[src/rtl/ethernet_frame_parser.sv]
// Receive-side Ethernet frame parser: strips preamble/SFD, captures the
// MAC/EtherType header, checks length and CRC-32, and forwards payload
// bytes with the trailing FCS held back by a 4-byte delay line.
module ethernet_frame_parser #(
    parameter int MIN_FRAME_BYTES = 64,
    parameter int MAX_FRAME_BYTES = 1518
) (
    input  logic        clock,
    input  logic        reset,
    input  logic        enable,
    input  logic [7:0]  receive_data,
    input  logic        receive_data_valid,
    input  logic        receive_error,
    output logic        valid_packet,
    output logic        invalid_packet,
    output logic [47:0] parsed_mac_destination,
    output logic [47:0] parsed_mac_source,
    output logic [15:0] parsed_ether_type,
    output logic [10:0] frame_byte_count,
    output logic [7:0]  payload_data,
    output logic        payload_data_valid
);

    localparam int          DLY         = 4;     // FCS length in bytes
    localparam logic [31:0] CRC_POLY    = 32'hEDB88320;
    localparam logic [31:0] CRC_INIT    = 32'hFFFFFFFF;
    localparam logic [31:0] CRC_RESIDUE = 32'hDEBB20E3;
    localparam logic [10:0] CNT_MAX     = 11'h7FF;

    typedef enum logic [2:0] {
        IDLE, PREAMBLE, DEST, SOURCE, TYPE, PAYLOAD, DROP
    } state_t;

    state_t               state, state_nxt;
    logic [2:0]           fld_cnt;     // preamble bytes seen, or byte index within a header field
    logic [31:0]          crc;
    logic [10:0]          byte_cnt;
    logic                 err_seen;
    logic [47:0]          dest_sh, src_sh;
    logic [15:0]          type_sh;
    logic [DLY-1:0][7:0]  dly;         // dly[DLY-1] is the oldest byte
    logic [DLY-1:0]       vld_pipe;
    logic                 in_frame;
    logic                 frame_end;
    logic                 frame_good;

    // One byte of the reflected CRC-32, LSB first
    function automatic logic [31:0] crc_byte(input logic [31:0] c, input logic [7:0] d);
        logic [31:0] r;
        r = c ^ {24'h0, d};
        for (int i = 0; i < 8; i++)
            r = r[0] ? ((r >> 1) ^ CRC_POLY) : (r >> 1);
        return r;
    endfunction

    assign in_frame   = (state == DEST) || (state == SOURCE) || (state == TYPE) || (state == PAYLOAD);
    // Truncation before PAYLOAD can never be good
    assign frame_good = (state == PAYLOAD) && (crc == CRC_RESIDUE) && !err_seen &&
                        (byte_cnt >= 11'(MIN_FRAME_BYTES)) && (byte_cnt <= 11'(MAX_FRAME_BYTES));

    // State register
    always_ff @(posedge clock) begin
        if (reset) state <= IDLE;
        else       state <= state_nxt;
    end

    // Next-state decode and frame-end detection
    always_comb begin
        state_nxt = state;
        frame_end = 1'b0;
        case (state)
            IDLE: begin
                // A frame that starts while disabled is dropped whole
                if (receive_data_valid)
                    state_nxt = (enable && receive_data == 8'h55) ? PREAMBLE : DROP;
            end
            PREAMBLE: begin
                if (!receive_data_valid)                          state_nxt = DROP;
                else if (receive_data == 8'hD5)                   state_nxt = DEST;
                else if (receive_data == 8'h55 && fld_cnt < 3'd7) state_nxt = PREAMBLE;
                else                                              state_nxt = DROP;
            end
            DEST: begin
                if (!receive_data_valid) begin
                    state_nxt = IDLE;
                    frame_end = 1'b1;
                end else if (fld_cnt == 3'd5) state_nxt = SOURCE;
            end
            SOURCE: begin
                if (!receive_data_valid) begin
                    state_nxt = IDLE;
                    frame_end = 1'b1;
                end else if (fld_cnt == 3'd5) state_nxt = TYPE;
            end
            TYPE: begin
                if (!receive_data_valid) begin
                    state_nxt = IDLE;
                    frame_end = 1'b1;
                end else if (fld_cnt == 3'd1) state_nxt = PAYLOAD;
            end
            PAYLOAD: begin
                if (!receive_data_valid) begin
                    state_nxt = IDLE;
                    frame_end = 1'b1;
                end
            end
            DROP: begin
                if (!receive_data_valid) state_nxt = IDLE;
            end
            default: state_nxt = IDLE;
        endcase
    end

    // Per-state byte counter; the first preamble byte is consumed in IDLE
    always_ff @(posedge clock) begin
        if (reset)                  fld_cnt <= 3'd0;
        else if (state_nxt != state) fld_cnt <= (state_nxt == PREAMBLE) ? 3'd1 : 3'd0;
        else if (receive_data_valid) fld_cnt <= fld_cnt + 3'd1;
    end

    // CRC, length, error tracking and header shadow capture
    always_ff @(posedge clock) begin
        if (reset) begin
            crc      <= CRC_INIT;
            byte_cnt <= '0;
            err_seen <= 1'b0;
            dest_sh  <= '0;
            src_sh   <= '0;
            type_sh  <= '0;
        end else begin
            if (state == PREAMBLE && receive_data_valid && receive_data == 8'hD5) begin
                crc      <= CRC_INIT;
                byte_cnt <= '0;
                err_seen <= 1'b0;
            end
            if (in_frame && receive_data_valid) begin
                crc <= crc_byte(crc, receive_data);
                if (byte_cnt != CNT_MAX) byte_cnt <= byte_cnt + 11'd1;
                if (receive_error)       err_seen <= 1'b1;
            end
            if (state == DEST && receive_data_valid)   dest_sh <= {dest_sh[39:0], receive_data};
            if (state == SOURCE && receive_data_valid) src_sh  <= {src_sh[39:0], receive_data};
            if (state == TYPE && receive_data_valid)   type_sh <= {type_sh[7:0], receive_data};
        end
    end

    // Payload delay line and frame result outputs
    always_ff @(posedge clock) begin
        if (reset) begin
            dly                    <= '0;
            vld_pipe               <= '0;
            payload_data           <= '0;
            payload_data_valid     <= 1'b0;
            valid_packet           <= 1'b0;
            invalid_packet         <= 1'b0;
            parsed_mac_destination <= '0;
            parsed_mac_source      <= '0;
            parsed_ether_type      <= '0;
            frame_byte_count       <= '0;
        end else begin
            payload_data_valid <= 1'b0;
            valid_packet       <= 1'b0;
            invalid_packet     <= 1'b0;
            if (state == PAYLOAD && receive_data_valid) begin
                dly      <= {dly[DLY-2:0], receive_data};
                vld_pipe <= {vld_pipe[DLY-2:0], 1'b1};
                // Only emit once DLY newer bytes exist, so the FCS never leaks out
                if (vld_pipe[DLY-1]) begin
                    payload_data       <= dly[DLY-1];
                    payload_data_valid <= 1'b1;
                end
            end
            if (frame_end) begin
                vld_pipe         <= '0;
                frame_byte_count <= byte_cnt;
                if (frame_good) begin
                    valid_packet           <= 1'b1;
                    parsed_mac_destination <= dest_sh;
                    parsed_mac_source      <= src_sh;
                    parsed_ether_type      <= type_sh;
                end else begin
                    invalid_packet <= 1'b1;
                end
            end
        end
    end

endmodule

[config.mk]
export PLATFORM = asap7
export DESIGN_NAME = ethernet_frame_parser
export DESIGN_NICKNAME = d
export VERILOG_FILES = /design/src/rtl/ethernet_frame_parser.sv
export SDC_FILE = /design/constraint.sdc
export NUM_CORES = 1
export LEC_CHECK = 0
export BUFFER_PORTS_ARGS = -buffer_cell BUFx2_ASAP7_75t_R
export CAP_MARGIN = 30
export CORE_MARGIN = 1
export CORE_UTILIZATION = 40
export CORNER = TC
export DETAILED_ROUTE_END_ITERATION = 16
export GPL_TIMING_DRIVEN = 0
export HOLD_SLACK_MARGIN = 10.0
export SLEW_MARGIN = 20
export SYNTH_ARGS = -nofsm -noshare
export SYNTH_HDL_FRONTEND = slang
export SYNTH_SLANG_ARGS = --single-unit
[constraint.sdc]
# times in ps, capacitances in fF
create_clock -name clock -period 780 [get_ports clock]
set_input_delay 39 -clock clock [delete_from_list [all_inputs] [get_ports clock]]
set_output_delay 39 -clock clock [all_outputs]
set_load 5 [all_outputs]
==> results of run 1 <==
-- power groups by stage --
stage	logic, mW	clock network, mW	registers (mW)
2_1_floorplan	0.183	0	0.563
3_3_place_gp	0.204	0	0.565
3_5_place_dp	0.205	0	0.565
4_1_cts	0.207	0.437	0.548
5_1_grt	0.216	0.451	0.547
6_report	0.207	0.433	0.547
-- per-stage QoR --
| stage | instances | setup WS, ps | utilization | power [mW] |
|---|---|---|---|---|
| after floorplan | 1567 | 433 | - | 0.745 |
| after global placement | 1879 | 397 | 0.435 | 0.769 |
| after detailed placement | 1879 | 394 | 0.435 | 0.770 |
| after CTS | 1930 | 393 | 0.456 | 1.19 |
| after global routing | 1931 | 382 | 0.456 | 1.21 |
| final | 1931 | 393 | 0.456 | 1.19 |
-- sequential cells by signal, summed over array words and instances (netlist names), 3 cells and up --
| register | cells |
|---|---|
| parsed_mac_source | 48 |
| parsed_mac_destination | 48 |
| type_sh | 16 |
| parsed_ether_type | 16 |
| payload_data | 8 |
| dly | 32 |
| state | 3 |
| dest_sh | 48 |
| frame_byte_count | 11 |
| src_sh | 48 |
| vld_pipe | 4 |
| fld_cnt | 3 |
| byte_cnt | 11 |
| crc | 32 |
-- cell usage after synthesis, types with 8 or more instances --
master    count
DFFHQNx1    332
OA211x2     278
NAND2x1     265
INVx1       258
BUFx2        97
XNOR2x2      63
OR3x1        62
AND3x1       36
AO21x1       33
AND2x2       21
OR4x1        16
AO32x1       13
XOR2x2       12
AND4x1        9
NOR2x1        8
-- metal layers --
layer	global-route usage	up-vias	routed length [um]
M1	-	5540	-
M2	0.219	7795	1950
M3	0.178	709	2220
M4	0.0229	108	391
M5	0.0127	0	104
M6	0	0	0
M7	0	-	0
-- worst max-delay path, cell delays in order (launching register included) --
cell	delay (ps)
DFFHQNx1	54
BUFx6f	25
INVx4	12
OR4x1	40
OR4x1	38
OR5x1	52
BUFx6f	27
NOR2x2	17
BUFx12f	26
BUFx12f	26
NAND2x1	10
OA211x2	36
-- cell usage in the layout (no fill, tap or decap), types with 13 or more instances in the layout --
| cell | instances |
|---|---|
| DFFHQNx1 | 332 |
| OA211x2 | 278 |
| NAND2x1 | 265 |
| INVx1 | 258 |
| BUFx2 | 258 |
| XNOR2x2 | 63 |
| OR3x1 | 62 |
| AND3x1 | 36 |
| AO21x1 | 33 |
| AND2x2 | 21 |
| BUFx16f | 18 |
| OR4x1 | 16 |
| AO32x1 | 13 |
-- worst paths after layout --
| kind | startpoint | to | slack, ps | depth (start not counted) |
|---|---|---|---|---|
| max | state[1]$_SDFF_PP0_ | parsed_mac_destination[16]$_SDFFE_PP0P_ | 393 | 11 |
| min | receive_data[0] | dest_sh[0]$_SDFFE_PP0P_ | 13 | 3 |
| max reg2reg | state[1]$_SDFF_PP0_ | parsed_mac_destination[16]$_SDFFE_PP0P_ | 393 | 11 |
| min reg2reg | vld_pipe[0]$_SDFFE_PP0P_ | vld_pipe[0]$_SDFFE_PP0P_ | 55 | 1 |
-- logic make-up after synthesis --
kind of cell	synth area share
buffers and inverters	0.105
AOI/OAI and AO/OA	0.194
and+or+nand+nor	0.183
DFF	0.461
xor gates and xnor gates	0.0573
-- final cells by class --
class / count / area (sq um)
Clock buffer: 33 / 9.11
Tap cell: 168 / 4.90
Inverter: 259 / 11.4
Sequential cell: 332 / 96.8
Timing Repair Buffer: 160 / 11.7
Multi-Input combinational cell: 857 / 91.1
Clock inverter: 3 / 0.525
Buffer: 119 / 10.6
Fill cell: 2642 / 282
==> flow_summary.ini, run 1 <==
[routing]
vias = 14200
ant_nets = 0
drt-pass1-iter-count = 4
route.detailed.drc = 0
drt-total-wl_um = 4670
wl_per_cell_um = 2.42
drtIter0Drc = 318
viasPerCell = 7.33

[pwr]
power_frac_comb = 0.174
cellLeakagePower_nw = 239
intPower_mw = 0.897
power_frac_clock = 0.365
p_switching_mw = 0.290
p_seq_frac = 0.461
power.density_nw_per_um2 = 5030
swShare = 0.244
ir_drop_mv = 1.85

[timing]
maxSlewViolCount = 0
fin_hold_ws_ps = 13.3
setup_viol_count_final = 0
fin_crit_ps = 387
fmax_ghz = 2.59
final.period_utilization = 0.496
fin_setup_tns_ps = 0
worst_pin_slew_ps = 95.8
slew_headroom = 0.701
rsz0062_at_grt = no
skew_ps = 10.8
hold_viol = 0

[global_route]
grt_pass1_wl_um = 7030
overflow = 0
grt_max_degree = 25
grt_util_all_layers = 0.0890
grt_pass1_vias = 12900

[clocking]
cts_tree = done
clkLatencyLatePin_ps = 92
post-cts-setup-buffer-count = 0
cts_hold_buf = 15
clock_sinks = 332
post_cts_resized = 0
numCtsBuffers = 20
clk_pin_slew_worst_paths_ps = 20
htree_num_levels = 1
cts_buffer_depth = 3
clockRootBuffer = BUFx8

[yosys]
syn_area_sq_um = 210
yosys.area.top_type = DFFHQNx1
ys_types = 35
synth_flop_cell = DFFHQNx1
ys_seq_area_frac = 0.461
avgSynthCellArea_sq_um = 0.134
synth_top_area_share = 0.461
synth.net_count = 1580
synth_area_leaders = DFFHQNx1 46%, OA211x2 15%, NAND2x1 11%
synth_cells = 1567
async_flop_share = 0
ys_warn_count = 1
ys_seq_elements = 332

[placement]
placement.io_buffers = 144
place_area_sq_um = 225
dp_hpwl_um = 3450
place.gp.congestion = 0.568

[hold_path]
min_path_type = in -> reg

[layout]
finish.instance_area_sq_um = 236
fin_nets = 1762
area_growth_pct = 12.5
diodes = 0
drive_above_1_share = 0.399

[setup_path]
critPathArrivalTime_ps = 467
cp-end-kind = flip-flop
required_ps = 861
critPathMaxFanout = 10
start_kind = flip-flop
crit_type = reg -> reg

[floorplanning]
num_rows = 84
dieArea_sq_um = 620
ios = 147
dieWidth_um = 24.9
die_y_um = 24.9
start_util = 0.405
core_sq_um = 518

[status]
status = finished clean

[run]
maxCapViolCount = 0
Note: power is estimated with default switching activity, not from simulation.
==> inputs of run 2 (changes only) <==
==> constraint.sdc (replaced) <==
# times in ps, capacitances in fF
create_clock -name clock -period 316 [get_ports clock]
set_input_delay 15.8 -clock clock [delete_from_list [all_inputs] [get_ports clock]]
set_output_delay 15.8 -clock clock [all_outputs]
set_load 5 [all_outputs]
==> run 2 against run 1 <==
  * The flow now finishes with violations (setup timing)
  * Critical path depth unchanged
  * Clock power up 100%
  * Total power up 140%
  * Sequential cell count unchanged
  * Via count up 2.9%
  * Wire length up 2.4%
  * Cell area up 4.2%
  * Non-clock buffer count up 84
  * Critical endpoint is now parsed_mac_destination[20]$_SDFFE_PP0P_
==> flow_summary.ini, run 2 (same netlist as run 1, synthesis figures left out) <==
[status]
status = finished, violations left
violations = setup timing

[clocking]
clkLatencyLatePin_ps = 89
cts_buffer_depth = 3
htree_num_levels = 1
clock_sinks = 332
clockRootBuffer = BUFx8
clk_pin_slew_worst_paths_ps = 17
cts_tree = done
numCtsBuffers = 19

[global_route]
grt_pass1_vias = 13100
grt_pass1_wl_um = 7090
grt_util_all_layers = 0.0895
grt_max_degree = 25
overflow = 0

[setup_path]
critPathBufInv = 6
regToRegSetupSlack_ps = -49
cp-end-kind = flip-flop
critPathMaxStageDelay_ps = 54
critPathLaunch = state[1]$_SDFF_PP0_
required_ps = 387
r2r-start = state[1]$_SDFF_PP0_
start_kind = flip-flop
cp_cell_sequence = BUFx6f -> INVx5 -> OR4x1 -> OR4x1 -> OR5x1 -> BUFx6f -> NOR2x2 -> BUFx6f -> BUFx12f -> BUFx12f -> OA211x2
crit_type = reg -> reg
critPathArrivalTime_ps = 436
critPathMaxFanout = 6
crit_path_frequent_cell = BUFx6f
crit_family = simple AND/OR/NAND/NOR gates
critPathSlowestCell = DFFHQNx1

[pwr]
power.density_nw_per_um2 = 11400
ir_drop_mv = 4.30
p_total_mw = 2.80
cellLeakagePower_nw = 264

[timing]
final.period_utilization = 1.16
worst_pin_slew_ps = 96.3
slew_headroom = 0.699
fmax_ghz = 2.74
maxSlewViolCount = 0
skew_ps = 8.89
setup_slack_ps = -49.3
hold_viol = 0
rsz0062_at_grt = yes
setup_viol_count_final = 118
fin_crit_ps = 365

[floorplanning]
start_util = 0.405
core_sq_um = 518
num_rows = 84
dieWidth_um = 24.9
die_y_um = 24.9
ios = 147
dieArea_sq_um = 620

[placement]
place.gp.congestion = 0.567
dp_hpwl_um = 3430
placement.io_buffers = 144
dp.cells = 1879

[layout]
drive_above_1_share = 0.435
layout_commonest_cell = DFFHQNx1
final_cell_mix = 332 x DFFHQNx1, 278 x OA211x2, 259 x BUFx2
area_growth_pct = 17.2
fin_nets = 1845
layoutNonFillerInstCount = 2011
diodes = 0

[routing]
wl_per_cell_um = 2.38
drtIter0Drc = 369
ant_nets = 0
vias = 14600
route.detailed.drc = 0
drt-total-wl_um = 4780
viasPerCell = 7.24
drt-pass1-iter-count = 4

[hold_path]
min_from = receive_data[4]
min_path_type = in -> reg

[run]
maxCapViolCount = 0
run 2: path summary, 6_finish.rpt:
| path | cells after the start | end |
|---|---|---|
| setup reg to reg | 11 | parsed_mac_destination[20]$_SDFFE_PP0P_ |
| hold / removal | 4 | type_sh[4]$_SDFFE_PP0P_ |
| setup / recovery | 11 | parsed_mac_destination[20]$_SDFFE_PP0P_ |
| hold reg to reg | 1 | vld_pipe[0]$_SDFFE_PP0P_ |
run 2: routing by layer:
metal  vias up  wire (um)  GRT usage
M1        5703          -          -
M7           -          0          0
M3         684       2290      0.181
M2        8070       2030      0.222
M6           0          0          0
M4         106        372     0.0204
M5           0         87     0.0106
run 2: timing repair:
action	4_1_cts	5_1_grt
hold buffers	38	0
endpoints found under the hold margin	43	0
setup buffers	32	23
cloned	6	4
pin swaps	16	30
gates resized for setup	56	63
setup endpoints to repair	137	182
run 2: through the flow:
| step | hold slack [ps] | instance area [sq um] | utilization | setup WS (ps) | TNS, ps |
|---|---|---|---|---|---|
| after floorplan | 35.2 | 210 | - | -15.9 | -1726 |
| after global placement | 49.3 | 226 | 0.435 | -52.9 | -5966 |
| after detailed placement | 49.2 | 226 | 0.435 | -53.4 | -5884 |
| after CTS | 10.6 | 242 | 0.466 | -47.8 | -4980 |
| after global routing | 10.1 | 246 | 0.475 | -56.8 | -6125 |
| final | 12.7 | 246 | 0.475 | -49.3 | -5141 |
run 2: layout make-up:
type                       instances  area, sq um
buffer                           117         13.0
clock buffer                      28         6.79
clock inverter                     4        0.321
fill                            2552          272
inverter                         259         11.5
multi-input combinational        857         92.1
sequential                       332         96.8
tap                              168         4.90
timing repair buffer             246         20.4
run 2: power breakdown:
group | switching [mW] | internal [mW] | leakage [nW]
registers | 0.0356 | 1.31 | 72.7
clock network | 0.431 | 0.447 | 10.7
logic | 0.240 | 0.332 | 180
total | 0.707 | 2.09 | 264
run 2: tightest hold or removal path, cell delays in order:
cell and delay (ps):
BUFx2 15, BUFx2 24, BUFx2 25, OA211x2 31
==> inputs of run 3 (changes only) <==
--- a/config.mk
+++ b/config.mk
@@ -7,12 +7,16 @@
 export LEC_CHECK = 0
 export BUFFER_PORTS_ARGS = -buffer_cell BUFx2_ASAP7_75t_R
 export CAP_MARGIN = 30
+export CELL_PAD_IN_SITES_DETAIL_PLACEMENT = 0
+export CELL_PAD_IN_SITES_GLOBAL_PLACEMENT = 2
 export CORE_MARGIN = 1
-export CORE_UTILIZATION = 40
+export CORE_UTILIZATION = 36
 export CORNER = TC
 export DETAILED_ROUTE_END_ITERATION = 16
 export GPL_TIMING_DRIVEN = 0
 export HOLD_SLACK_MARGIN = 10.0
+export PLACE_DENSITY_LB_ADDON = 0.1
+export RECOVER_POWER = 50
 export SLEW_MARGIN = 20
 export SYNTH_ARGS = -nofsm -noshare
 export SYNTH_HDL_FRONTEND = slang
==> run 3 against run 2 <==
  * The run still ends with setup timing unresolved
  * Critical path depth unchanged
  * Sequential cell count unchanged
  * Cell area increased by 0.46%
  * Count of clock-buffer cells in the layout increased by 3
  * Combinational power decreased by 2%
  * Clock skew increased by 1.9 ps
  * Via count decreased by 1.3%
  * Fmax decreased by 0.67%
  * Global-route usage decreased by 0.26 points
  * Sequential share of layout area decreased by 0.18 points
  * Non-clock buffer count unchanged
  * Wire length increased by 6.4%
==> flow_summary.ini, run 3 (same netlist as run 1, synthesis figures left out) <==
[hold_path]
min_to = err_seen$_SDFF_PP0_
min_path_type = in -> reg
min_path_cells = 6
min_from = receive_error

[pwr]
power_frac_comb = 0.194
cellLeakagePower_nw = 264
ir_drop_mv = 4.11
power_frac_clock = 0.342
intPower_mw = 2.17
p_switching_mw = 0.734
power.density_nw_per_um2 = 11800
p_seq_frac = 0.464
swShare = 0.253

[setup_path]
r2r_cells = 11
critPathArrivalTime_ps = 445
r2r-start = state[1]$_SDFF_PP0_
start_kind = flip-flop
critPathMaxFanout = 7
cp-end-kind = flip-flop
critPathLaunch = state[1]$_SDFF_PP0_
crit_type = reg -> reg
regToRegSetupSlack_ps = -52
required_ps = 393
r2r_end = parsed_mac_source[20]$_SDFFE_PP0P_

[run]
maxCapViolCount = 0

[routing]
route.m4.wl_um = 271
drt-total-wl_um = 5080
wl_per_cell_um = 2.51
top_layer = M5
viasPerCell = 7.10
m2Wirelength_um = 2280
route.detailed.drc = 0
vias = 14400
drtIter0Drc = 315
ant_nets = 0
drt-pass1-iter-count = 4
wl_m3_um = 2410

[floorplanning]
ios = 147
die_y_um = 26.1
start_util = 0.363
dieWidth_um = 26.1
num_rows = 89
dieArea_sq_um = 684
core_sq_um = 579

[clocking]
numCtsBuffers = 20
clk_pin_slew_worst_paths_ps = 17
htree_num_levels = 1
clkLatencyLatePin_ps = 94
cts_tree = done
cts_buffer_depth = 3
clock_sinks = 332
clockRootBuffer = BUFx8

[global_route]
grt_pass1_wl_um = 7460
grt_pass1_vias = 13200
grt_max_degree = 23
overflow = 0
grt_util_all_layers = 0.0869

[placement]
place.gp.congestion = 0.553
dp.cells = 1889
dp_hpwl_um = 3610
place_area_sq_um = 226
placement.io_buffers = 144

[layout]
nFillCells = 2900
diodes = 0
layoutNonFillerInstCount = 2024
finish.instance_area_sq_um = 247
area_growth_pct = 17.7
drive_above_1_share = 0.433
layout_commonest_cell = DFFHQNx1
final_cell_mix = 332 x DFFHQNx1, 278 x OA211x2, 265 x BUFx2
fin_nets = 1846

[timing]
fin_hold_ws_ps = 16.1
setup_slack_ps = -51.7
rsz0062_at_grt = yes
setup_viol_count_final = 130
hold_viol = 0
skew_ps = 10.8
slew_headroom = 0.714
final.period_utilization = 1.16
maxSlewViolCount = 0
fin_crit_ps = 368
fmax_ghz = 2.72
fin_setup_tns_ps = -5198
worst_pin_slew_ps = 91.5

[status]
violations = setup timing
status = finished, violations left
[run 3: through the flow]
step                      utilization  power (mW)  worst slack (ps)
after CTS                       0.422        2.92             -49.8
after floorplan                     -        1.84             -15.9
after global placement          0.390        1.91             -56.2
final                           0.427        2.91             -51.7
after detailed placement        0.390        1.90             -55.1
after global routing            0.427        2.98             -63.8
[run 3: area by class of cell]
class | instances | area, sq um | area share
Clock buffer | 31 | 7.99 | 0.0323
Buffer | 117 | 12.2 | 0.0493
Clock inverter | 4 | 0.627 | 0.00254
Tap cell | 178 | 5.19 | 0.0210
Sequential cell | 332 | 96.8 | 0.392
Inverter | 259 | 11.5 | 0.0464
Timing Repair Buffer | 246 | 20.9 | 0.0847
Multi-Input combinational cell | 857 | 91.8 | 0.372
[run 3: worst max-delay path by stage]
stage | to | slack (ps) | depth (start not counted)
after floorplan | parsed_mac_destination[0]$_SDFFE_PP0P_ | -16 | 11
final | parsed_mac_source[20]$_SDFFE_PP0P_ | -52 | 11
after CTS | parsed_mac_destination[30]$_SDFFE_PP0P_ | -50 | 11
after global routing | parsed_mac_destination[30]$_SDFFE_PP0P_ | -64 | 11
after detailed placement | parsed_mac_destination[21]$_SDFFE_PP0P_ | -55 | 10
after global placement | parsed_mac_destination[16]$_SDFFE_PP0P_ | -56 | 9
[run 3: metal layers]
layer | GRT usage | vias to the layer above
M1 | - | 5707
M2 | 0.217 | 7986
M3 | 0.175 | 558
M4 | 0.0162 | 116
M5 | 0.0136 | 0
M6 | 0 | 0
M7 | 0 | -
[run 3: critical path, stage by stage, from the launching register on]
cell and delay (ps):
DFFHQNx1 54, BUFx6f 21, INVx6 7, OR4x1 32, OR4x1 37, OR5x1 52
BUFx6f 25, NOR2x2 20, BUFx6f 33, BUFx12f 23, BUFx12f 18, OA211x2 24
[run 3: power groups by stage]
stage | sequential, mW | combinational [mW] | clock (mW)
2_1_floorplan | 1.39 | 0.451 | 0
3_3_place_gp | 1.40 | 0.511 | 0
3_5_place_dp | 1.40 | 0.509 | 0
4_1_cts | 1.35 | 0.558 | 1.01
5_1_grt | 1.35 | 0.587 | 1.04
6_report | 1.35 | 0.563 | 0.993
[run 3: repair_timing]
action | CTS | global route
hold endpoints to repair | 45 | 0
gates resized for setup | 65 | 42
cloned | 9 | 4
setup buffers | 40 | 9
endpoints found under the setup margin | 146 | 193
pin swaps | 14 | 15
hold buffers | 40 | 0
